==> config.mk <==
export PLATFORM = ihp-sg13g2
export DESIGN_NAME = mux4_rr_arbiter_flat
export DESIGN_NICKNAME = d
export VERILOG_FILES = /design/src/rtl/mux4_rr_arbiter_if.sv /design/src/rtl/mux4_rr_arbiter.sv /design/src/flat_wrapper.sv
export SDC_FILE = /design/constraint.sdc
export NUM_CORES = 1
export LEC_CHECK = 0
export BUFFER_PORTS_ARGS = -buffer_cell sg13g2_buf_2
export CAP_MARGIN = 0
export CORE_AREA = 18 18 81 84
export CTS_CLUSTER_SIZE = 5
export DETAILED_ROUTE_END_ITERATION = 10
export DIE_AREA = 0 0 99 102
export PLACE_DENSITY = 0.74
export SYNTH_ARGS = -nofsm -noshare
export SYNTH_HDL_FRONTEND = slang
export SYNTH_SLANG_ARGS = --single-unit
==> constraint.sdc <==
create_clock -name clk -period 1.3 [get_ports clk]
set_input_delay 0.13 -clock clk [delete_from_list [all_inputs] [get_ports clk]]
set_output_delay 0.13 -clock clk [all_outputs]
set_load 0.01 [all_outputs]
==> src/rtl/mux4_rr_arbiter_if.sv <==
// Request/data/grant bundle between the four sources and the round-robin mux arbiter.
// The arbiter connects through the slave modport; the sources use the master modport.
interface mux4_rr_arbiter_if #(
  parameter int WIDTH = 8
);
  logic [3:0]       req;
  logic [WIDTH-1:0] i0;
  logic [WIDTH-1:0] i1;
  logic [WIDTH-1:0] i2;
  logic [WIDTH-1:0] i3;
  logic [3:0]       gnt;
  logic             valid;
  logic             s0;
  logic             s1;
  logic [WIDTH-1:0] out;
  logic             timeout;

  modport master (
    output req, i0, i1, i2, i3,
    input  gnt, valid, s0, s1, out, timeout
  );

  modport slave (
    input  req, i0, i1, i2, i3,
    output gnt, valid, s0, s1, out, timeout
  );
endinterface

==> src/rtl/mux4_rr_arbiter.sv <==
// Round-robin arbiter and 4-to-1 data mux driven from a registered one-hot grant.
// Optional MUX_ARB_TIMEOUT_EN: forces release after MAX_HOLD cycles while others wait.
module mux4_rr_arbiter #(
  parameter int WIDTH    = 8,
  parameter int MAX_HOLD = 8
) (
  input  logic                 clk,
  input  logic                 reset,
  mux4_rr_arbiter_if.slave     bus
);
  localparam logic [0:0] IDLE  = 1'b0;
  localparam logic [0:0] GRANT = 1'b1;

  logic [0:0] state_q, state_d;
  logic [3:0] gnt_q, gnt_d;
  logic [1:0] sel_q, sel_d;
  logic [1:0] ptr_q, ptr_d;
  logic [3:0] others_s;
  logic [2:0] pick_s;
  logic [2:0] nxt_s;
  logic       force_s;
  logic [WIDTH-1:0] out_s;

  // First set request at or after start, modulo 4; returns {found, index}.
  function automatic logic [2:0] rr_pick(input logic [3:0] r, input logic [1:0] start);
    logic [2:0] res;
    logic [1:0] k;
    res = 3'b000;
    for (int j = 3; j >= 0; j--) begin
      k = start + 2'(j);
      if (r[k]) res = {1'b1, k};
    end
    return res;
  endfunction

  assign others_s = bus.req & ~(4'b0001 << sel_q);
  assign pick_s   = rr_pick(bus.req, ptr_q);
  assign nxt_s    = rr_pick(others_s, sel_q + 2'd1);

`ifdef MUX_ARB_TIMEOUT_EN
  localparam int HW = $clog2(MAX_HOLD) + 1;
  logic [HW-1:0] hold_q, hold_d;
  logic          timeout_q, timeout_d;

  assign force_s = (hold_q == HW'(MAX_HOLD - 1)) && (others_s != 4'b0000);
`else
  assign force_s = 1'b0;
`endif

  // Next-state, grant and pointer selection.
  always_comb begin
    state_d = state_q;
    gnt_d   = gnt_q;
    sel_d   = sel_q;
    ptr_d   = ptr_q;
`ifdef MUX_ARB_TIMEOUT_EN
    hold_d    = hold_q;
    timeout_d = 1'b0;
`endif
    case (state_q)
      IDLE: begin
        if (pick_s[2]) begin
          state_d = GRANT;
          sel_d   = pick_s[1:0];
          gnt_d   = 4'b0001 << pick_s[1:0];
`ifdef MUX_ARB_TIMEOUT_EN
          hold_d  = '0;
`endif
        end else begin
          state_d = IDLE;
        end
      end
      GRANT: begin
        if (!bus.req[sel_q] || force_s) begin
          ptr_d = sel_q + 2'd1;
          if (nxt_s[2]) begin
            sel_d = nxt_s[1:0];
            gnt_d = 4'b0001 << nxt_s[1:0];
`ifdef MUX_ARB_TIMEOUT_EN
            hold_d    = '0;
            timeout_d = bus.req[sel_q];
`endif
          end else begin
            state_d = IDLE;
            sel_d   = 2'd0;
            gnt_d   = 4'b0000;
          end
        end else begin
`ifdef MUX_ARB_TIMEOUT_EN
          // Saturate so a sole requester is never preempted.
          if (hold_q != HW'(MAX_HOLD - 1)) hold_d = hold_q + HW'(1);
          else hold_d = hold_q;
`endif
        end
      end
      default: begin
        state_d = IDLE;
        sel_d   = 2'd0;
        gnt_d   = 4'b0000;
      end
    endcase
  end

  // Arbiter state registers.
  always_ff @(posedge clk or posedge reset) begin
    if (reset) begin
      state_q <= IDLE;
      gnt_q   <= 4'b0000;
      sel_q   <= 2'd0;
      ptr_q   <= 2'd0;
    end else begin
      state_q <= state_d;
      gnt_q   <= gnt_d;
      sel_q   <= sel_d;
      ptr_q   <= ptr_d;
    end
  end

`ifdef MUX_ARB_TIMEOUT_EN
  // Hold counter and timeout pulse.
  always_ff @(posedge clk or posedge reset) begin
    if (reset) begin
      hold_q    <= '0;
      timeout_q <= 1'b0;
    end else begin
      hold_q    <= hold_d;
      timeout_q <= timeout_d;
    end
  end
  assign bus.timeout = timeout_q;
`else
  assign bus.timeout = 1'b0;
`endif

  // Data mux from the registered select and live inputs.
  always_comb begin
    out_s = {WIDTH{1'b0}};
    if (gnt_q != 4'b0000) begin
      case (sel_q)
        2'd0:    out_s = bus.i0;
        2'd1:    out_s = bus.i1;
        2'd2:    out_s = bus.i2;
        2'd3:    out_s = bus.i3;
        default: out_s = {WIDTH{1'b0}};
      endcase
    end else begin
      out_s = {WIDTH{1'b0}};
    end
  end

  assign bus.gnt   = gnt_q;
  assign bus.valid = |gnt_q;
  assign bus.s0    = sel_q[1];
  assign bus.s1    = sel_q[0];
  assign bus.out   = out_s;
endmodule

==> src/flat_wrapper.sv <==
// flat-port wrapper written by rule: the top's interface ports become plain ports
module mux4_rr_arbiter_flat 
#(
  parameter int WIDTH    = 8,
  parameter int MAX_HOLD = 8
)
  (clk, reset, bus_req, bus_i0, bus_i1, bus_i2, bus_i3, bus_gnt, bus_valid, bus_s0, bus_s1, bus_out, bus_timeout);
  mux4_rr_arbiter_if #(.WIDTH(WIDTH)) bus_i ();
  input  logic clk;
  input  logic reset;
  input wire logic [$bits(bus_i.req)-1:0] bus_req;
  input wire logic [$bits(bus_i.i0)-1:0] bus_i0;
  input wire logic [$bits(bus_i.i1)-1:0] bus_i1;
  input wire logic [$bits(bus_i.i2)-1:0] bus_i2;
  input wire logic [$bits(bus_i.i3)-1:0] bus_i3;
  output wire logic [$bits(bus_i.gnt)-1:0] bus_gnt;
  output wire logic [$bits(bus_i.valid)-1:0] bus_valid;
  output wire logic [$bits(bus_i.s0)-1:0] bus_s0;
  output wire logic [$bits(bus_i.s1)-1:0] bus_s1;
  output wire logic [$bits(bus_i.out)-1:0] bus_out;
  output wire logic [$bits(bus_i.timeout)-1:0] bus_timeout;
  assign bus_i.req = bus_req;
  assign bus_i.i0 = bus_i0;
  assign bus_i.i1 = bus_i1;
  assign bus_i.i2 = bus_i2;
  assign bus_i.i3 = bus_i3;
  assign bus_gnt = bus_i.gnt;
  assign bus_valid = bus_i.valid;
  assign bus_s0 = bus_i.s0;
  assign bus_s1 = bus_i.s1;
  assign bus_out = bus_i.out;
  assign bus_timeout = bus_i.timeout;
  mux4_rr_arbiter #(.WIDTH(WIDTH), .MAX_HOLD(MAX_HOLD)) u_core (.clk(clk), .reset(reset), .bus(bus_i));
endmodule
== Yosys cells after proc, flatten, opt, wreduce, memory -nomap -nowiden ==
Index checks and enable logic that the tools add are counted.

* Add/subtract/negate cells: 7
* $lt $le $gt $ge: 9
* Equality and inequality tests: 5
* Shift operators: 3
* Mux-type cells: 40
* Bitwise logic cells: 4
* Reductions and logical operators: 5

{| class="wikitable"
|+ Operators by type and width
! operator !! count
|-
| 8-bit one-hot mux with 4 select lines || 1
|-
| 2-bit by 3-bit less-than comparator with 1-bit output, second input constant || 9
|-
| 3-bit 2-to-1 mux || 8
|-
| 1-bit binary-select mux with 2-bit select || 9
|-
| 1-bit 2-to-1 mux || 12
|-
| 4-bit 2-to-1 mux || 3
|-
| 1-bit by 2-bit << shifter with 4-bit output, first input constant || 3
|-
| 2-bit adder, second input constant || 4
|-
| 8-bit 2-to-1 mux || 1
|-
| 4-bit one-hot mux with 2 select lines || 1
|-
| 2-bit by 1-bit adder with 2-bit output, second input constant || 3
|-
| 2-bit 2-to-1 mux || 3
|-
| 4-bit bitwise AND || 1
|-
| 2-bit equality test, second input constant || 2
|-
| 4-bit inverter || 1
|-
| 2-bit one-hot mux with 2 select lines || 1
|-
| 2-bit AND reduction || 2
|-
| 4-bit nonzero test || 1
|-
| 4-bit OR reduction || 1
|-
| 2-bit by 1-bit equality test with 1-bit output, second input constant || 1
|-
| 2-bit zero test || 1
|-
| 2-bit by 1-bit != test with 1-bit output, second input constant || 1
|-
| 2-bit != test, second input constant || 1
|-
| 1-bit inverter || 2
|-
| 1-bit one-hot mux with 2 select lines || 1
|}

* Register bits: 9
* Input bits: 38
* Output and inout bits: 16
* Logic and storage cells: 77

== Longest topological paths before layout ==
Gate-level depths: netlist of the first run.

* Word-level depth: 13
* Gate-level depth with buffers: 7
* Gate-level depth less buffers: 5

== Least setup slack after synthesis of the first run ==
OpenSTA, ideal clock, no wires.

* Kind: register to register
* Start point: register u_core.sel_q[0]
* End point: register u_core.gnt_q[0], in the netlist u_core.bus.gnt[0]
* Library setup time: 0.125 ns
* Data arrival time: 0.846 ns
* Data required time: 1.175 ns
* Setup slack: 0.330 ns
* Stages on the path, launching flop included: 7
* Clock period less this slack: 0.970 ns
* Path through: dfrbpq_1 -> mux4_1 -> nand2_1 -> o21ai_1 -> buf_8 -> a21oi_2 -> a22oi_1

* Longest elaborated chain between the ends: 13
* Elaborated cells on any way between the ends: 27
* Those cells by class: add/sub (4); eq/ne (1); shift (2); mux (17); bitwise (2); reduce/logical (1)

{| class="wikitable"
|+ RTL lines
! element !! RTL line !! RTL
|-
| start, declared || mux4_rr_arbiter.sv:16 || <nowiki>logic [1:0] sel_q, sel_d;</nowiki>
|-
| start signal, assigned || mux4_rr_arbiter.sv:114 || <nowiki>sel_q <= sel_d;</nowiki>
|-
| parallel branches: the longest is 13 deep, another holds 2-bit by 1-bit adder with 2-bit output || n/a ||
|-
| end signal, assigned || mux4_rr_arbiter.sv:113 || <nowiki>gnt_q <= gnt_d;</nowiki>
|-
| end, declared || mux4_rr_arbiter.sv:15 || <nowiki>logic [3:0] gnt_q, gnt_d;</nowiki>
|}

Parallel ways; which one is timed is not known. The select of a mux whose other input is x is not followed.
A chain may end at the register's enable or synchronous reset.

== Final worst setup path of the first run ==
* Start point: register u_core.sel_q[0]
* End point: output bus_out[3]

* Longest elaborated chain between the ends: 3
* Elaborated cells on any way between the ends: 6
* Those cells by class: eq/ne (3); mux (2); reduce/logical (1)

{| class="wikitable"
|+ RTL lines
! element !! RTL line !! RTL
|-
| 2-bit equality test (tied with other cells) || mux4_rr_arbiter.sv:139 || <nowiki>case (sel_q)</nowiki>
|-
| 8-bit one-hot mux with 4 select lines * || mux4_rr_arbiter.sv:139 ||
|-
| 8-bit 2-to-1 mux * || mux4_rr_arbiter.sv:138 || <nowiki>if (gnt_q != 4'b0000) begin</nowiki>
|-
| end, declared || flat_wrapper.sv:20 || <nowiki>output wire logic [$bits(bus_i.out)-1:0] bus_out;</nowiki>
|}

Every way passes the cells marked *; elsewhere a longest branch is shown, timed or not.

==> out/metrics.yaml, run 1 <==
status:
  status: "finished, final reports clean"
routing:
  via_per_inst: 5.70
  wl_per_cell_um: 25.7
  dr.pass1.iters: 4
  wl_mm: 4.34
  vias: 963
  postRouteAntennaNets: 0
  drc: 0
  drtIter0Drc: 58
sta:
  setup_violations: 0
  maxSlewHeadroom: 0.877
  finalCriticalPeriod_ns: 1.23
  rsz0062_at_grt: "no"
  drv_fanout: 0
  finalHoldViolations: 0
  period_share: 0.944
  tightest_slew_ns: 0.309
  skew_ns: 0.00788
  drv_slew: 0
  max_freq_mhz: 814
  tns_ns: 0
global_route:
  grt_overflow: 0
  grt.busiest_layer: "Metal2"
  track_usage: 0.0603
  grt_use_metal3: 0.0658
  metal2_usage: 0.189
  grt_pass1_wl_mm: 6.64
  antenna_found_initial: 0
  grt_max_degree: 9
  use_metal4: 0
  first_global_vias: 971
placement:
  port-buffer-count: 52
  gp_congestion: 0.479
  placed_area_sq_um: 2140
  place_hpwl_mm: 3.74
die:
  die-area_sq_um: 10100
  io_pins: 54
  die_y_um: 102
  coreArea_sq_um: 4010
  start_util: 0.419
  tap_cells: 0
  rows: 17
  die_width_um: 99
yosys:
  yosysSeqAreaShare: 0.262
  ys_warn_count: 1
  ys_types: 28
  yosys.area.top_type: "dfrbpq_1"
  synth_nets: 146
  yosys_register_bits: 9
  synth_top_area_frac: 0.262
  synthCells: 108
  synthTopCellsByArea: "dfrbpq_1 (26%), mux4_1 (20%), nor2b_1 (7.0%)"
  avgSynthCellArea_sq_um: 15.6
  yosys_most_used_dff: "dfrbpq_1"
  syn-cell-area_sq_um: 1680
clock_tree:
  cts_root_buf: "buf_2"
  clockBufferDepth: 2
  cts_tree: "done"
  htreeDepth: 1
  cts.clk_slew.worst_paths_ns: 0.06
  numCtsBuffers: 3
  postCtsHoldBufs: 0
  cts.sinks: 9
  clock_latency_ns: 0.16
pwr:
  leakage_nw: 128
  ir_worst_vdd_uv: 5690
  p_per_area_nw_per_um2: 919
finish:
  final_common_cell: "buf_2"
  diodes: 0
  layout.nets: 208
  syn_to_final_growth_pct: 29.6
  final_area_sq_um: 2180
  drive_gt1_frac: 0.367
  layout_common_cells: "buf_2 (56), nor2b_1 (13), inv_1 (11)"
setup_path:
  path_max_fanout: 8
  r2r_cells: 5
  worst_setup_path_end_kind: "output port"
  start_kind: "flip-flop"
  cp.arrival_ns: 1.10
  cp_data_required_time_ns: 1.17
  critPathKind: "reg2out"
job:
  cap_violations: 0
worst_hold_path:
  hold_path.class: "in2async"
-- path summary, 6_finish.rpt --
kind	to	slack, ns	startpoint
max	bus_out[3]	0.07	u_core.sel_q[0]$_DFFE_PP0P_
min	u_core.ptr_q[1]$_DFFE_PP0P_	0.20	reset
max reg2reg	u_core.bus.gnt[0]$_DFFE_PP0P_	0.11	u_core.sel_q[0]$_DFFE_PP0P_
min reg2reg	u_core.bus.gnt[3]$_DFFE_PP0P_	0.32	u_core.bus.gnt[3]$_DFFE_PP0P_
max in group asynchronous	u_core.state_q$_DFF_PP0_	0.83	reset
min in group clk	u_core.state_q$_DFF_PP0_	0.20	bus_req[0]
-- cell type report --
class	count	area (sq um)
inverter	11	61.7
tie	1	7.26
timing repair buffer	63	561
clock inverter	1	5.44
fill	231	1830
sequential	9	441
multi-input combinational	81	1070
clock buffer	3	27.2
-- state kept, by name, summed over array words and instances, names as in the netlist --
signal	cells
u_core.bus.gnt	4
u_core.ptr_q	2
u_core.sel_q	2
u_core.state_q	1
-- cells in the mapped netlist (2+ instances only) --
library cell	number
nand2b_1	6
nand2_1	7
a21oi_1	7
buf_2	2
and2_1	3
mux4_1	9
o21ai_1	8
a22oi_1	6
nor3_1	2
nor2_1	3
mux2_1	2
nor4_2	2
inv_1	10
buf_8	3
or3_1	2
nor2b_1	13
nand3_1	2
and3_1	2
dfrbpq_1	9
nand3b_1	2
-- through the flow --
step	power, mW	utilization	hold slack [ns]	setup slack, ns	std cells
after global placement	1.86	0.533	0.294	0.145	165
final	2.00	0.543	0.202	0.0722	169
after global routing	2.14	0.543	0.202	0.00417	169
after CTS	2.00	0.541	0.200	0.0110	169
after floorplan	1.55	-	0.236	0.330	108
after detailed placement	1.89	0.533	0.304	0.117	165
-- critical path, cell delays in order, from the launching register on --
cell	delay, ns
dfrbpq_1	0.31
buf_4	0.21
mux4_1	0.24
nor2b_1	0.08
buf_2	0.09
-- kinds of logic after synthesis --
logic type / count (synthesis) / share of synthesized area
simple gates: 46 / 0.268
compound gates: 23 / 0.137
buf+inv: 17 / 0.0940
mux: 11 / 0.226
flops: 9 / 0.262
xor+xnor: 1 / 0.00864
other cells: 1 / 0.00432
-- timing repair --
item,in CTS,in global routing
setup endpoints to repair,3,8
setup buffers,0,0
resized for setup,1,2
-- layer usage --
| layer | up-vias | wire length [um] |
|---|---|---|
| Metal5 | - | 0 |
| Metal4 | 0 | 50 |
| Metal3 | 12 | 1380 |
| Metal2 | 429 | 2910 |
| Metal1 | 522 | - |
-- power breakdown --
part	internal (mW)	switching, mW
logic	0.706	0.563
clock network	0.0482	0.0609
registers	0.535	0.0883
total	1.29	0.712
(Power assumes the default switching activity.)
==> inputs of run 2 (changes only) <==
--- a/config.mk
+++ b/config.mk
@@ -12,6 +12,7 @@
 export DETAILED_ROUTE_END_ITERATION = 10
 export DIE_AREA = 0 0 99 102
 export PLACE_DENSITY = 0.74
+export REMOVE_ABC_BUFFERS = 1
 export SYNTH_ARGS = -nofsm -noshare
 export SYNTH_HDL_FRONTEND = slang
 export SYNTH_SLANG_ARGS = --single-unit
==> run 2 against run 1 <==
Compared with the run above: sequential share of layout area fell by 0.051 points; power fell by 0.21%; register-to-register slack improved by 0.07 ns; final area rose by 0.67%; setup slack improved by 0.035 ns; fmax rose by 3.0%; via count rose by 0.83%; utilization rose by 0.36 points; critical path depth did not move; combinational power barely moved.
==> out/metrics.yaml, run 2 (same netlist as run 1, synthesis figures left out) <==
worst_hold_path:
  hp-start: "bus_req[0]"
  min_to: "u_core.state_q$_DFF_PP0_"
  hold_path.class: "in2reg"
  hold_path_depth: 3
setup_path:
  path_max_fanout: 8
  r2r-start: "u_core.sel_q[1]$_DFFE_PP0P_"
  critPathBufInv: 2
  r2r_slack_ns: 0.18
  cp-startpoint: "u_core.sel_q[1]$_DFFE_PP0P_"
  start_kind: "flip-flop"
  critPathKind: "reg2out"
  r2r_cells: 6
  cp_top_family: "buffers and inverters"
  cp_data_required_time_ns: 1.17
  worst_setup_path_end_kind: "output port"
  critical-path-slowest-cell: "dfrbpq_1"
  slowest_delay_ns: 0.28
  cp.arrival_ns: 1.06
  path_cells: "buf_4 > mux4_1 > nor2b_1 > buf_2"
  rr_endpoint: "u_core.sel_q[0]$_DFFE_PP0P_"
sta:
  drv_slew: 0
  period_share: 0.917
  finalHoldViolations: 0
  tns_ns: 0
  max_freq_mhz: 839
  drv_fanout: 0
  setup_violations: 0
  finalCriticalPeriod_ns: 1.19
  rsz0062_at_grt: "no"
  skew_ns: 0.00315
  tightest_slew_ns: 0.255
  maxSlewHeadroom: 0.898
finish:
  largest_reg_flops: 4
  layout.nets: 209
  diodes: 0
  drive_gt1_frac: 0.371
  final_area_sq_um: 2190
  syn_to_final_growth_pct: 30.5
  layout_common_cells: "buf_2 (55), nor2b_1 (13), inv_1 (11)"
  final_common_cell: "buf_2"
die:
  rows: 17
  coreArea_sq_um: 4010
  start_util: 0.419
  io_pins: 54
  die_width_um: 99
  die_y_um: 102
  die-area_sq_um: 10100
  tap_cells: 0
global_route:
  grt_overflow: 0
  first_global_vias: 994
  track_usage: 0.0579
  grt_max_degree: 9
  grt_pass1_wl_mm: 6.37
  antenna_found_initial: 0
pwr:
  switchingPower_uw: 698
  total_power_mw: 2.00
  sw_frac_of_total: 0.349
  p_int_mw: 1.30
  comb_power_share: 0.629
  leakage_nw: 124
  p_per_area_nw_per_um2: 911
  ir_worst_vdd_uv: 3730
  clockPowerShare: 0.054
  seqPwrFrac: 0.316
clock_tree:
  cts_tree: "done"
  cts_root_buf: "buf_2"
  cts.clk_slew.worst_paths_ns: 0.06
  clock_latency_ns: 0.16
  numCtsBuffers: 3
  clockBufferDepth: 2
  cts.sinks: 9
  htreeDepth: 1
  postCtsHoldBufs: 0
placement:
  place_hpwl_mm: 3.58
  gp_congestion: 0.474
  port-buffer-count: 52
  placed_area_sq_um: 2140
status:
  status: "finished, final reports clean"
routing:
  drtIter0Drc: 56
  postRouteAntennaNets: 0
  wl_per_cell_um: 24.3
  vias: 971
  via_per_inst: 5.71
  dr.pass1.iters: 4
  drc: 0
  wl_mm: 4.13
job:
  cap_violations: 0
## run 2: final cells by class
| cell class | instances | area [sq um] |
|---|---|---|
| clock buffers | 3 | 27.2 |
| flip-flops and latches | 9 | 443 |
| tie cells | 1 | 7.26 |
| multi-input cells | 81 | 1070 |
| clock inverters | 1 | 5.44 |
| repair buffers | 64 | 573 |
| fillers | 245 | 1820 |
| inverters | 11 | 61.7 |
## run 2: power by group through the flow
stage | clock network [mW] | logic, mW | registers, mW
finish | 0.108 | 1.26 | 0.631
global route | 0.124 | 1.36 | 0.650
detailed placement | 0 | 1.25 | 0.633
CTS | 0.110 | 1.26 | 0.630
floorplan | 0 | 0.771 | 0.701
global placement | 0 | 1.23 | 0.626
## run 2: what timing repair did
action | 4_1_cts | 5_1_grt
gates resized for setup | 1 | 3
gates cloned | 0 | 0
setup buffers | 0 | 0
endpoints found under the setup margin | 4 | 5
## run 2: worst register-to-register path, stage delays in order, from the launching register on
cell and delay [ns]:
dfrbpq_1 0.28, buf_1 0.16, or2_2 0.12, nand3_1 0.12, nor2b_1 0.12, mux2_1 0.12, o21ai_1 0.08
## run 2: worst max path at each step
| stage | cells past startpoint | slack (ns) | end |
|---|---|---|---|
| finish | 4 | 0.11 | bus_out[2] |
| floorplan | 5 | 0.0008 | u_core.sel_q[1]$_DFFE_PP0P_ |
| global route | 4 | 0.02 | bus_out[2] |
| detailed placement | 5 | 0.16 | bus_out[2] |
| CTS | 4 | 0.04 | bus_out[2] |
| global placement | 8 | 0.19 | u_core.sel_q[0]$_DFFE_PP0P_ |
## run 2: metrics by stage
| step | hold slack [ns] | setup slack (ns) | util | std cells |
|---|---|---|---|---|
| 3_5_place_dp | 0.303 | 0.162 | 0.535 | 166 |
| 6_report | 0.204 | 0.107 | 0.547 | 170 |
| 5_1_grt | 0.198 | 0.0182 | 0.547 | 170 |
| 3_3_place_gp | 0.299 | 0.186 | 0.535 | 166 |
| 4_1_cts | 0.200 | 0.0414 | 0.543 | 170 |
| 2_1_floorplan | 0.236 | 0.000837 | - | 102 |
## run 2: layer usage
layer,routed length (um),track usage,vias to the layer above
Metal1,-,-,524
Metal2,2790,0.180,431
Metal3,1280,0.0643,16
Metal4,62,0,0
Metal5,0,0,-
==> inputs of run 3 (changes only) <==
--- a/config.mk
+++ b/config.mk
@@ -8,6 +8,7 @@
 export BUFFER_PORTS_ARGS = -buffer_cell sg13g2_buf_2
 export CAP_MARGIN = 0
 export CORE_AREA = 18 18 81 84
+export CTS_BUF_LIST = sg13g2_buf_8
 export CTS_CLUSTER_SIZE = 5
 export DETAILED_ROUTE_END_ITERATION = 10
 export DIE_AREA = 0 0 99 102
==> run 3 against run 2 <==
Compared with the run above: die area stayed put; first-iteration DRC count is 18% higher; via count is 0.82% lower; flip-flop and latch count stayed put; register-to-register slack hardly changed; utilization is 0.77 points higher; hold slack better by 0.038 ns; non-clock buffer count stayed put; sequential share of layout area is 0.36 points lower; largest power group unchanged.
==> out/metrics.yaml, run 3 (same netlist as run 1, synthesis figures left out) <==
status:
  status: "finished, final reports clean"
worst_hold_path:
  hp-start: "bus_req[0]"
  min_to: "u_core.state_q$_DFF_PP0_"
  hold_path_depth: 3
  hold_path.class: "in2reg"
pwr:
  total_power_mw: 2.12
  p_per_area_nw_per_um2: 954
  leakage_nw: 124
  ir_worst_vdd_uv: 3730
global_route:
  grt_pass1_wl_mm: 6.40
  track_usage: 0.0579
  grt_max_degree: 9
  grt_overflow: 0
  first_global_vias: 992
  antenna_found_initial: 0
finish:
  layout_common_cells: "buf_2 (54), nor2b_1 (13), inv_1 (11)"
  final_area_sq_um: 2220
  syn_to_final_growth_pct: 32.3
  layout.nets: 209
  largest_reg_flops: 4
  final_core_util: 0.554
  stdcell_count: 170
  drive_gt1_frac: 0.365
  final_common_cell: "buf_2"
  diodes: 0
setup_path:
  critPathKind: "reg2out"
  critical-path-slowest-cell: "dfrbpq_1"
  worst_setup_path_end_kind: "output port"
  path_cells: "buf_2 > buf_1 > mux4_1 > nor2b_1 > buf_2"
  r2r_cells: 6
  cp_data_required_time_ns: 1.17
  cp-startpoint: "u_core.sel_q[0]$_DFFE_PP0P_"
  rr_endpoint: "u_core.sel_q[0]$_DFFE_PP0P_"
  start_kind: "flip-flop"
  r2r_slack_ns: 0.18
  critPathBufInv: 3
  r2r-start: "u_core.sel_q[1]$_DFFE_PP0P_"
  slowest_delay_ns: 0.25
  cp_top_family: "buffers and inverters"
  path_max_fanout: 7
  cp.arrival_ns: 1.06
  worst_path_most_repeated_cell: "buf_2"
die:
  tap_cells: 0
  die_width_um: 99
  io_pins: 54
  rows: 17
  coreArea_sq_um: 4010
  die_y_um: 102
  die-area_sq_um: 10100
  start_util: 0.419
placement:
  port-buffer-count: 52
  post-place-ws_ns: 0.162
  place_hpwl_mm: 3.58
  placed_area_sq_um: 2140
  gp_congestion: 0.474
  dp_cells: 166
sta:
  drv_slew: 0
  rsz0062_at_grt: "no"
  maxSlewHeadroom: 0.899
  worst_slack_ns: 0.107
  holdWs_ns: 0.242
  tightest_slew_ns: 0.252
  tns_ns: 0
  setup_violations: 0
  skew_ns: 0.00112
  finalHoldViolations: 0
  finalCriticalPeriod_ns: 1.19
  drv_fanout: 0
  max_freq_mhz: 839
  period_share: 0.917
clock_tree:
  cts_tree: "done"
  cts.clk_slew.worst_paths_ns: 0.02
  postCtsHoldBufs: 0
  htreeDepth: 1
  cts_root_buf: "buf_8"
  clockBufferDepth: 2
  post_cts_resize_count: 0
  numCtsBuffers: 3
  clock_latency_ns: 0.12
  cts.sinks: 9
  post-cts-setup-buffer-count: 0
routing:
  vias: 963
  wl_per_cell_um: 24.4
  postRouteAntennaNets: 0
  wl_mm: 4.16
  drc: 0
  dr.pass1.iters: 4
  drtIter0Drc: 66
  via_per_inst: 5.66
job:
  cap_violations: 0
==> run 3: changes by cell type in the layout (fill, tap and decap cells not counted) <==
| cell | before | now |
|---|---|---|
| buf_8 | 0 | 3 |
| buf_4 | 2 | 0 |
| buf_2 | 55 | 54 |
| dfrbpq_1 | 8 | 9 |
| dfrbpq_2 | 1 | 0 |
==> run 3: worst max-delay path by stage <==
stage / endpoint / slack [ns] / cells past startpoint
after floorplan: u_core.sel_q[1]$_DFFE_PP0P_ / 0.0008 / 5
after global placement: u_core.sel_q[0]$_DFFE_PP0P_ / 0.19 / 8
after detailed placement: bus_out[2] / 0.16 / 5
after CTS: bus_out[2] / 0.01 / 5
after global routing: bus_out[2] / 0.02 / 5
final: bus_out[2] / 0.11 / 5
==> run 3: area by class of cell <==
| class | instances | area (sq um) |
|---|---|---|
| clock buffer | 3 | 70.8 |
| clock inverter | 1 | 5.44 |
| tie | 1 | 7.26 |
| fill | 236 | 1790 |
| sequential | 9 | 441 |
| inverter | 11 | 61.7 |
| multi-input combinational | 81 | 1070 |
| timing repair buffer | 64 | 562 |
==> run 3: routing by layer <==
| layer | global-route usage | wire [um] | part of all wire | up-vias |
|---|---|---|---|---|
| Metal1 | - | - | - | 528 |
| Metal2 | 0.181 | 2780 | 0.67 | 419 |
| Metal3 | 0.0613 | 1260 | 0.30 | 16 |
| Metal4 | 0.00235 | 108 | 0.026 | 0 |
| Metal5 | 0 | 0 | 0 | - |
==> run 3: where the power goes <==
part	switching (mW)	total, mW	internal [mW]
combinational	0.545	1.25	0.702
clock	0.0697	0.242	0.172
sequential	0.0919	0.630	0.538
total	0.707	2.12	1.41
==> run 3: worst register-to-register path, delay by kind of cell (launching register included) <==
kind	cells	stage delay, ns
AOI/OAI and AO/OA	1	0.09
buffers and inverters	1	0.16
DFF	1	0.26
muxes	1	0.12
and+or+nand+nor	3	0.36
